==> src/rtl/serial_link_pkg.sv <==
// serial_link_pkg: shared word defaults and scheduler state encodings
package serial_link_pkg;
  localparam int WORD_BITS_DEF = 10;
  localparam logic [9:0] IDLE_WORD_DEF = 10'b1101010100;
  localparam logic [9:0] TRAIN_WORD_DEF = 10'b1111100000;
  localparam logic [1:0] S_IDLE = 2'd0;
  localparam logic [1:0] S_TRAIN = 2'd1;
  localparam logic [1:0] S_RUN = 2'd2;
endpackage

==> src/rtl/word_fifo2.sv <==
// word_fifo2: two-deep synchronous FIFO with flush and registered full/empty
module word_fifo2 #(
  parameter int W = 10
) (
  input  logic         clk,
  input  logic         rst,
  input  logic         push,
  input  logic         pop,
  input  logic         flush,
  input  logic [W-1:0] wdata,
  output logic [W-1:0] rdata,
  output logic         full,
  output logic         empty
);
  logic [W-1:0] mem [2];
  logic wp, rp;
  logic [1:0] count, nxt;
  logic do_push, do_pop;
  assign do_push = push && !full;
  assign do_pop = pop && !empty;
  assign rdata = mem[rp];
  // next occupancy, so the flags can be registered alongside the count
  always_comb nxt = count + {1'b0, do_push} - {1'b0, do_pop};
  // storage, pointers and flags; flush drops everything including a same-cycle push
  always_ff @(posedge clk) begin
    if (rst || flush) begin
      wp <= 1'b0;
      rp <= 1'b0;
      count <= 2'd0;
      full <= 1'b0;
      empty <= 1'b1;
    end else begin
      if (do_push) begin
        mem[wp] <= wdata;
        wp <= ~wp;
      end
      if (do_pop) rp <= ~rp;
      count <= nxt;
      full <= nxt == 2'd2;
      empty <= nxt == 2'd0;
    end
  end
endmodule

==> src/rtl/serial_word_scheduler.sv <==
// serial_word_scheduler: picks one word per serializer period from training, stream or idle
module serial_word_scheduler
  import serial_link_pkg::*;
#(
  parameter int WORD_BITS = WORD_BITS_DEF,
  parameter logic [WORD_BITS-1:0] IDLE_WORD = WORD_BITS'(IDLE_WORD_DEF),
  parameter logic [WORD_BITS-1:0] TRAIN_WORD = WORD_BITS'(TRAIN_WORD_DEF),
  parameter int TRAIN_WORDS = 16,
  parameter int UFLOW_W = 16
) (
  input  logic                 ref_clk,
  input  logic                 rst,
  input  logic                 enable,
  input  logic                 train_req,
  input  logic [WORD_BITS-1:0] in_data,
  input  logic                 in_valid,
  output logic                 in_ready,
  output logic [WORD_BITS-1:0] word_out,
  output logic                 word_load,
  output logic [3:0]           bit_phase,
  output logic                 training,
  output logic [UFLOW_W-1:0]   underflow_cnt
);
  localparam int TW = $clog2(TRAIN_WORDS + 1);
  logic [1:0] state;
  logic [TW-1:0] tcnt;
  logic b, run_slot, push, pop, flush, full, empty;
  logic [WORD_BITS-1:0] rd_data;
  assign b = bit_phase == 4'(WORD_BITS - 1);
  assign word_load = b;
  assign training = state == S_TRAIN;
  assign in_ready = (state != S_IDLE) && !full;
  assign push = in_valid && in_ready;
  assign run_slot = b && enable && ((state == S_RUN && !train_req) || (state == S_TRAIN && tcnt == TW'(TRAIN_WORDS)));
  assign pop = run_slot && !empty;
  assign flush = (state == S_IDLE) || (b && !enable);
  word_fifo2 #(.W(WORD_BITS)) u_fifo (
    .clk(ref_clk),
    .rst(rst),
    .push(push),
    .pop(pop),
    .flush(flush),
    .wdata(in_data),
    .rdata(rd_data),
    .full(full),
    .empty(empty)
  );
  // serializer bit position, wrapping once per word
  always_ff @(posedge ref_clk) begin
    if (rst) bit_phase <= 4'd0;
    else bit_phase <= b ? 4'd0 : bit_phase + 4'd1;
  end
  // mode and outgoing word change only at the word boundary; counter tracks training words sent
  always_ff @(posedge ref_clk) begin
    if (rst) begin
      state <= S_IDLE;
      tcnt <= '0;
      word_out <= IDLE_WORD;
    end else if (b) begin
      if (!enable) begin
        state <= S_IDLE;
        word_out <= IDLE_WORD;
      end else if (state == S_IDLE || (state == S_RUN && train_req)) begin
        state <= S_TRAIN;
        tcnt <= TW'(1);
        word_out <= TRAIN_WORD;
      end else if (run_slot) begin
        state <= S_RUN;
        word_out <= empty ? IDLE_WORD : rd_data;
      end else begin
        tcnt <= tcnt + 1'b1;
        word_out <= TRAIN_WORD;
      end
    end
  end
  // saturating count of run slots that found no upstream word
  always_ff @(posedge ref_clk) begin
    if (rst) underflow_cnt <= '0;
    else if (run_slot && empty && underflow_cnt != '1) underflow_cnt <= underflow_cnt + 1'b1;
  end
endmodule

==> config.mk <==
export PLATFORM = ihp-sg13g2
export DESIGN_NAME = serial_word_scheduler
export DESIGN_NICKNAME = d
export VERILOG_FILES = /design/src/rtl/serial_link_pkg.sv /design/src/rtl/word_fifo2.sv /design/src/rtl/serial_word_scheduler.sv
export SDC_FILE = /design/constraint.sdc
export NUM_CORES = 1
export LEC_CHECK = 0
export BUFFER_PORTS_ARGS = -buffer_cell sg13g2_buf_2
export CAP_MARGIN = 20
export CELL_PAD_IN_SITES_DETAIL_PLACEMENT = 2
export CELL_PAD_IN_SITES_GLOBAL_PLACEMENT = 2
export CORE_AREA = 20 20 137 140
export DETAILED_ROUTE_END_ITERATION = 16
export DIE_AREA = 0 0 157 160
export PLACE_DENSITY_LB_ADDON = 0.1
export SYNTH_ARGS = -nofsm -noshare
export SYNTH_HDL_FRONTEND = slang
export SYNTH_SLANG_ARGS = --single-unit
==> constraint.sdc <==
create_clock -name ref_clk -period 3.3 [get_ports ref_clk]
set_clock_uncertainty 0.15 [all_clocks]
set_input_delay 0.165 -clock ref_clk [delete_from_list [all_inputs] [get_ports ref_clk]]
set_output_delay 0.165 -clock ref_clk [all_outputs]
set_load 0.01 [all_outputs]
==> results.md, run 1 <==
- Clock Latency Late Sink: 330 ps
- FP Rows: 31
- Fmax achieved: 525 MHz
- Max-fanout violation count: 1
- Failing checks: fanout limit
- CTS tree: done
- Input/output buffers: 47
- Tap Count: 0
- Final setup vio count: 0
- Die width: 157 um
- Setup bufs post-CTS: 0
- Placement-stage cell area: 0.00645 sq mm
- Max Root-Sink Buffers: 2
- Seq/Total Area, Yosys: 0.559
- Peak VDD IR: 0.00348 V
- DRC viols: 0
- Ratio of cells with drive above 1 in the final layout: 0.156
- Filler cells: 862
- Pwr/cell area: 241 mW/mm^2
- Die height: 160 um
- Nets: 454
- Total routed wirelength: 10.9 mm
- Syn_area_per_cell: 18.6 sq um
- Area grow syn2layout: 25.2%
- Placer Congestion: 0.476
- Worst-path fanout max: 8
- P_leak: 440 nW
- Number of diodes: 0
- Final worst path period need: 1910 ps
- Worst hold path class: input pin to flop
- CTS clk-pin slew, worst paths: 30 ps
- Worst stage delay on the critical path: 460 ps
- Routed Antenna Nets: 0
- Max cap viols: 0
- Worst-Margin Slew: 508 ps
- CP Class: input pin to flop
- Clock root buffer: buf_4
- RSZ-0062 raised after global routing: false
- Status: finished with violations
- Total Negative Setup Slacks: 0 ps
- Inserted Clock Buffers: 17
- First-pass GRT wire length: 17.3 mm
- WP data required: 3350 ps
- Cells after Synth: 302
- DR WL/cell: 25.0 um
- Vias in the first global route: 2,619
- Design area: 0.00702 sq mm
- Core footprint: 0.0137 sq mm
- Crit path arrival time: 1960 ps
- Ys Warns: 1
- CTS Hold Bufs: 11
- CTS sink cnt: 64
- Initial antenna violation count: 0
- Yosys reg bits: 64
- Io pins: 48
- Post-Syn Area: 0.00561 sq mm
- Drt pass-1 iters: 4
- Aggregate global routing overflow: 0
- Post_cts resized: 0
- Tot GR Track Use: 0.0621
- First DRT Iteration DRCs: 54
- CP max stage cell: nor4_1
- Kind of end point of the critical path: flop
- # H-tree levels: 4
- Initial Utilization: 0.410
- DR vias/cell: 5.41
- Final HPWL DP: 8.44 mm
- Slew Viols, Final: 0
- Tcrit/Tclk final: 0.578
- Worst path cell trace: dlygate4sd3_1 > buf_2 > inv_1 > nor4_1 > o21ai_1 > xnor2_1 > nand3_1 > a21oi_1
- Largest net degree at the start of global routing: 17
- Critical path startpoint category: input pin
- Via count: 2,365
- Unique masters post-synth: 33
- Rel. slew slack: 0.797
- Final Hold Vio Count: 0
- Die Area: 0.0251 sq mm
cells by family (layout without fill, tap and decap cells):
family	after synthesis	after routing	share of synthesized area
simple gates	119	119	0.190
flops	64	64	0.559
compound gates	51	51	0.0902
mux	24	24	0.0777
buf+inv	24	96	0.0324
xor+xnor	19	19	0.0492
other cells	1	64	0.00129
area by class of cell:
type / instances / area [sq um] / share of cell area
flip-flops and latches: 64 / 3140 / 0.447
clock buffers: 17 / 392 / 0.0558
multi-input cells: 213 / 2280 / 0.325
repair buffers: 68 / 679 / 0.0967
inverters: 11 / 65.3 / 0.00930
tie cells: 64 / 464 / 0.0662
report_power, final:
group	switching (mW)	internal, mW
Combinational	0.0264	0.0243
Clock	0.215	0.364
Sequential	0.00557	1.05
Total	0.247	1.44
cells in the final DEF, fill, tap and decap left out, drive strengths merged, types with 8 or more instances in the layout:
| cell | instances |
|---|---|
| o21ai | 19 |
| a22oi | 10 |
| a21oi | 17 |
| nand2b | 9 |
| inv | 11 |
| xor2 | 13 |
| dlygate4sd3 | 11 |
| nor2 | 35 |
| nor2b | 13 |
| mux2 | 24 |
| tiehi | 64 |
| nand4 | 11 |
| nand2 | 12 |
| nand3 | 9 |
| buf | 74 |
| or2 | 8 |
| dfrbpq | 64 |
path summary, 6_finish.rpt:
check                                start                  endpoint  slack, ps  cells past startpoint
hold reg to reg   word_out[1]$_SDFFE_PP0P_  word_out[1]$_SDFFE_PP0P_        150                      2
setup reg to reg   bit_phase[0]$_SDFF_PP0_    u_fifo.full$_SDFF_PP0_       1420                      6
hold / removal                         rst      tcnt[4]$_SDFFE_PP0P_         20                      3
setup / recovery                    enable    u_fifo.full$_SDFF_PP0_       1390                      8
metal layers:
| layer | part of all wire | wire, um | GRT usage | vias to the layer above |
|---|---|---|---|---|
| Metal1 | - | - | - | 1297 |
| Metal2 | 0.60 | 6590 | 0.168 | 1056 |
| Metal3 | 0.39 | 4280 | 0.0886 | 12 |
| Metal4 | 0.0043 | 47 | 0 | 0 |
| Metal5 | 0 | 0 | 0 | - |
through the flow:
step	util	total power, mW	hold WS (ps)	worst slack (ps)	instances
finish	0.514	1.69	22.9	1390	437
global route	0.514	1.75	31.3	1180	437
CTS	0.514	1.70	20.4	1370	437
detailed placement	0.472	1.11	143	1420	409
global placement	0.472	1.11	138	1410	409
floorplan	-	1.09	137	1860	365
worst max-delay path, delay by kind of cell:
| kind | cells | cell delay [ps] |
|---|---|---|
| and+or+nand+nor | 2 | 580 |
| AOI/OAI and AO/OA | 2 | 460 |
| buffers and inverters | 3 | 530 |
| xor gates and xnor gates | 1 | 230 |
Yosys cell counts:
master	n	area, sq um
nor2b_2	1	12.7
nand2b_1	9	81.6
and4_1	3	43.5
a21oi_2	1	14.5
inv_4	1	10.9
nand4_1	11	120
nand3_1	9	81.6
a21oi_1	16	145
xor2_1	13	189
nor2_1	34	247
and2_1	6	54.4
buf_4	2	29.0
and3_1	1	12.7
a22oi_1	10	108
xnor2_1	6	87.1
inv_1	10	54.4
a21o_1	4	50.8
a221oi_1	1	14.5
or2_1	8	72.6
buf_1	7	50.8
nand2_1	12	87.1
nand3b_1	2	25.4
nor2_2	1	10.9
mux2_1	24	435
dfrbpq_1	64	3140
or3_1	3	38.1
o21ai_1	19	172
nor4_1	1	10.9
nor3_1	5	45.4
nor2b_1	12	109
or4_1	1	14.5
tiehi	1	7.26
buf_2	4	36.3
state kept, by name, indices dropped and copies added (netlist names), 2 cells and up, named ones only:
signal	cells
bit_phase	4
state	2
underflow_cnt	16
u_fifo.mem	20
tcnt	5
word_out	10
u_fifo.count	2
Power figures use the tool's default switching activity.
==> run 2: changes to the inputs <==
- CORE_AREA: 20 20 137 140 -> 20 20 141 144
- DIE_AREA: 0 0 157 160 -> 0 0 161 164
- clock period: 3.3 -> 1.8 ns (I/O delays scaled with it)
==> run 2 against run 1 <==
- the flow still finishes with violations (fanout limit)
- largest cell class unchanged
- sequential share of layout area is 0.57 points lower
- final cell count increased by 2.1%
- design area increased by 1.3%
- register-to-register slack worse by 1200 ps
- non-clock buffer count grew 9
- critical path type is now flop to flop
- sequential power increased by 83%
- global-route usage shrank 0.18 points
==> results.md, run 2 (same netlist as run 1, synthesis figures left out) <==
- Max cap viols: 0 (unchanged)
- Die height: 164 um (+2.5%)
- Filler cells: 937 (+8.7%)
- Inserted Clock Buffers: 17 (unchanged)
- CTS clk-pin slew, worst paths: 30 ps (about the same)
- Worst-path fanout max: 7 (-1)
- Placer Congestion: 0.487 (+2.4%)
- Largest net degree at the start of global routing: 17 (unchanged)
- Initial Utilization: 0.385 (-0.0255)
- First-pass GRT wire length: 17.6 mm (+1.9%)
- Util after Layout: 0.488 (-0.0257)
- Peak VDD IR: 0.00406 V (+17%)
- DR vias/cell: 5.43 (+0.43%)
- Final HPWL DP: 8.59 mm (+1.8%)
- Critical path startpoint category: flop
- Max Root-Sink Buffers: 2 (unchanged)
- Worst R2R End: u_fifo.mem[0][9]$_DFFE_PP_
- Post_cts resized: 0 (unchanged)
- Number of diodes: 0 (unchanged)
- # H-tree levels: 4 (unchanged)
- Routed Antenna Nets: 0 (unchanged)
- Min-delay src: train_req
- Area grow syn2layout: 26.8%
- Aggregate global routing overflow: 0 (unchanged)
- Worst hold path class: input pin to flop
- Total Negative Setup Slacks: 0 ps (unchanged)
- Reg-to-Reg Start: bit_phase[1]$_SDFF_PP0_
- Reg-to-reg setup timing slack: 230 ps (-1190 ps)
- Sw Share: 0.147 (+0.000636)
- WP data required: 1860 ps (-1490 ps)
- Die width: 161 um (+2.5%)
- Status: finished with violations
- FP Rows: 32 (+3.2%)
- R2R depth: 8 (+2)
- Crit path arrival time: 1630 ps (-330 ps)
- Setup bufs post-CTS: 0 (unchanged)
- Largest register FFs: 20 (unchanged)
- Worst stage delay on the critical path: 230 ps (-230 ps)
- Comb power frac: 0.031 (about the same)
- Drt pass-1 iters: 4 (unchanged)
- First DRT Iteration DRCs: 81 (+50%)
- CP Class: flop to flop
- Most flop-heavy register: u_fifo.mem
- Flop pwr share: 0.626 (about the same)
- Max-fanout violation count: 1 (unchanged)
- Placed cell count: 416 (+1.7%)
- CTS Hold Bufs: 13 (+2)
- Initial antenna violation count: 0 (unchanged)
- Slew Viols, Final: 0 (unchanged)
- Vias in the first global route: 2,702 (+3.2%)
- Failing checks: fanout limit
- Input/output buffers: 47 (unchanged)
- Total routed wirelength: 11.0 mm (+0.97%)
- Commonest non-fill, non-tap cells in the layout: 64 x dfrbpq_1, 64 x tiehi, 47 x buf_2
- Fmax achieved: 636 MHz
- Clock root buffer: buf_4
- Core footprint: 0.0146 sq mm (+6.6%)
- CP max stage cell: dfrbpq_1
- CTS sink cnt: 64 (unchanged)
- P_int: 2.65 mW (+84%)
- Nets: 463 (+2.0%)
- Worst-Margin Slew: 345 ps (-163 ps)
- Final Hold Vio Count: 0 (unchanged)
- P_leak: 488 nW (+11%)
- Non-Filler Instances: 446 (+2.1%)
- Die Area: 0.0264 sq mm (+5.1%)
- Clock power share: 0.343 (about the same)
- Via count: 2,424 (+2.5%)
- Io pins: 48 (unchanged)
- Tcrit/Tclk final: 0.873
- Final worst path period need: 1570 ps
- Kind of end point of the critical path: flop
- Rel. slew slack: 0.863 (+0.0651)
- Ratio of cells with drive above 1 in the final layout: 0.155 (-0.000898)
- Pwr/cell area: 436 mW/mm^2 (+81%)
- Hold endpoint: state[0]$_SDFFE_PP0P_
- Tap Count: 0 (unchanged)
- Final setup vio count: 0 (unchanged)
- Tot GR Track Use: 0.0603 (-0.00178)
- Worst hold path depth: 5 (+2)
- Net Sw Power: 455 uW (+84%)
- RSZ-0062 raised after global routing: false
- DR WL/cell: 24.7 um (-1.1%)
- DRC viols: 0 (unchanged)
- CTS tree: done
- Clock Latency Late Sink: 330 ps (about the same)
- Biggest regs: u_fifo.mem x20, underflow_cnt x16, word_out x10
- Worst path cell trace: nand2b_1 > or2_1 > inv_4 > a21oi_1 > and2_1 > nor2b_1 > buf_1 > mux2_1
## run 2: how the worst max path moves through the flow
| stage | slack, ps | from | endpoint | cells after the start |
|---|---|---|---|---|
| 2_1_floorplan | 360 | state[0]$_SDFFE_PP0P_ | underflow_cnt[3]$_SDFFE_PP0P_ | 7 |
| 4_1_cts | 180 | state[0]$_SDFFE_PP0P_ | u_fifo.mem[0][9]$_DFFE_PP_ | 7 |
| 5_1_grt | 80 | state[0]$_SDFFE_PP0P_ | u_fifo.mem[0][9]$_DFFE_PP_ | 7 |
| 3_3_place_gp | 240 | state[0]$_SDFFE_PP0P_ | u_fifo.mem[0][9]$_DFFE_PP_ | 7 |
| 3_5_place_dp | 200 | state[0]$_SDFFE_PP0P_ | u_fifo.mem[0][9]$_DFFE_PP_ | 7 |
| 6_report | 230 | bit_phase[1]$_SDFF_PP0_ | u_fifo.mem[0][9]$_DFFE_PP_ | 8 |
## run 2: layout make-up
class	count	area, sq um	area share
Inverter	11	65.3	0.00919
Sequential cell	64	3140	0.441
Timing Repair Buffer	77	769	0.108
Tie cell	64	464	0.0653
Clock buffer	17	392	0.0551
Multi-Input combinational cell	213	2280	0.321
## run 2: through the flow
step                      total power [mW]  instance area, sq um  setup WS (ps)  hold slack (ps)
after floorplan                       2.01                  6070            360             69.2
after global placement                2.04                  6510            241              132
after detailed placement              2.04                  6510            196              127
after CTS                             3.13                  7110            176              109
after global routing                  3.20                  7110           77.5              132
final                                 3.10                  7110            229              122
## run 2: worst max-delay path, delay by kind of cell, from the launching register on
family,cells,cell delay (ps)
buffers and inverters,2,250
flip-flops,1,230
AND/OR/NAND/NOR,4,500
AO/OA/AOI/OAI,1,100
multiplexers,1,210
## run 2: metal layers
layer | vias up | track usage | wire length, um
Metal1 | 1323 | - | -
Metal2 | 1090 | 0.162 | 6480
Metal3 | 11 | 0.0889 | 4470
Metal4 | 0 | 0 | 72
Metal5 | - | 0 | 0
## run 2: power groups by stage
stage	Clock [mW]	Sequential [mW]	Combinational, mW
3_5_place_dp	0	1.96	0.0768
6_report	1.06	1.94	0.0956
5_1_grt	1.15	1.94	0.108
3_3_place_gp	0	1.96	0.0754
4_1_cts	1.09	1.94	0.0945
2_1_floorplan	0	1.96	0.0468
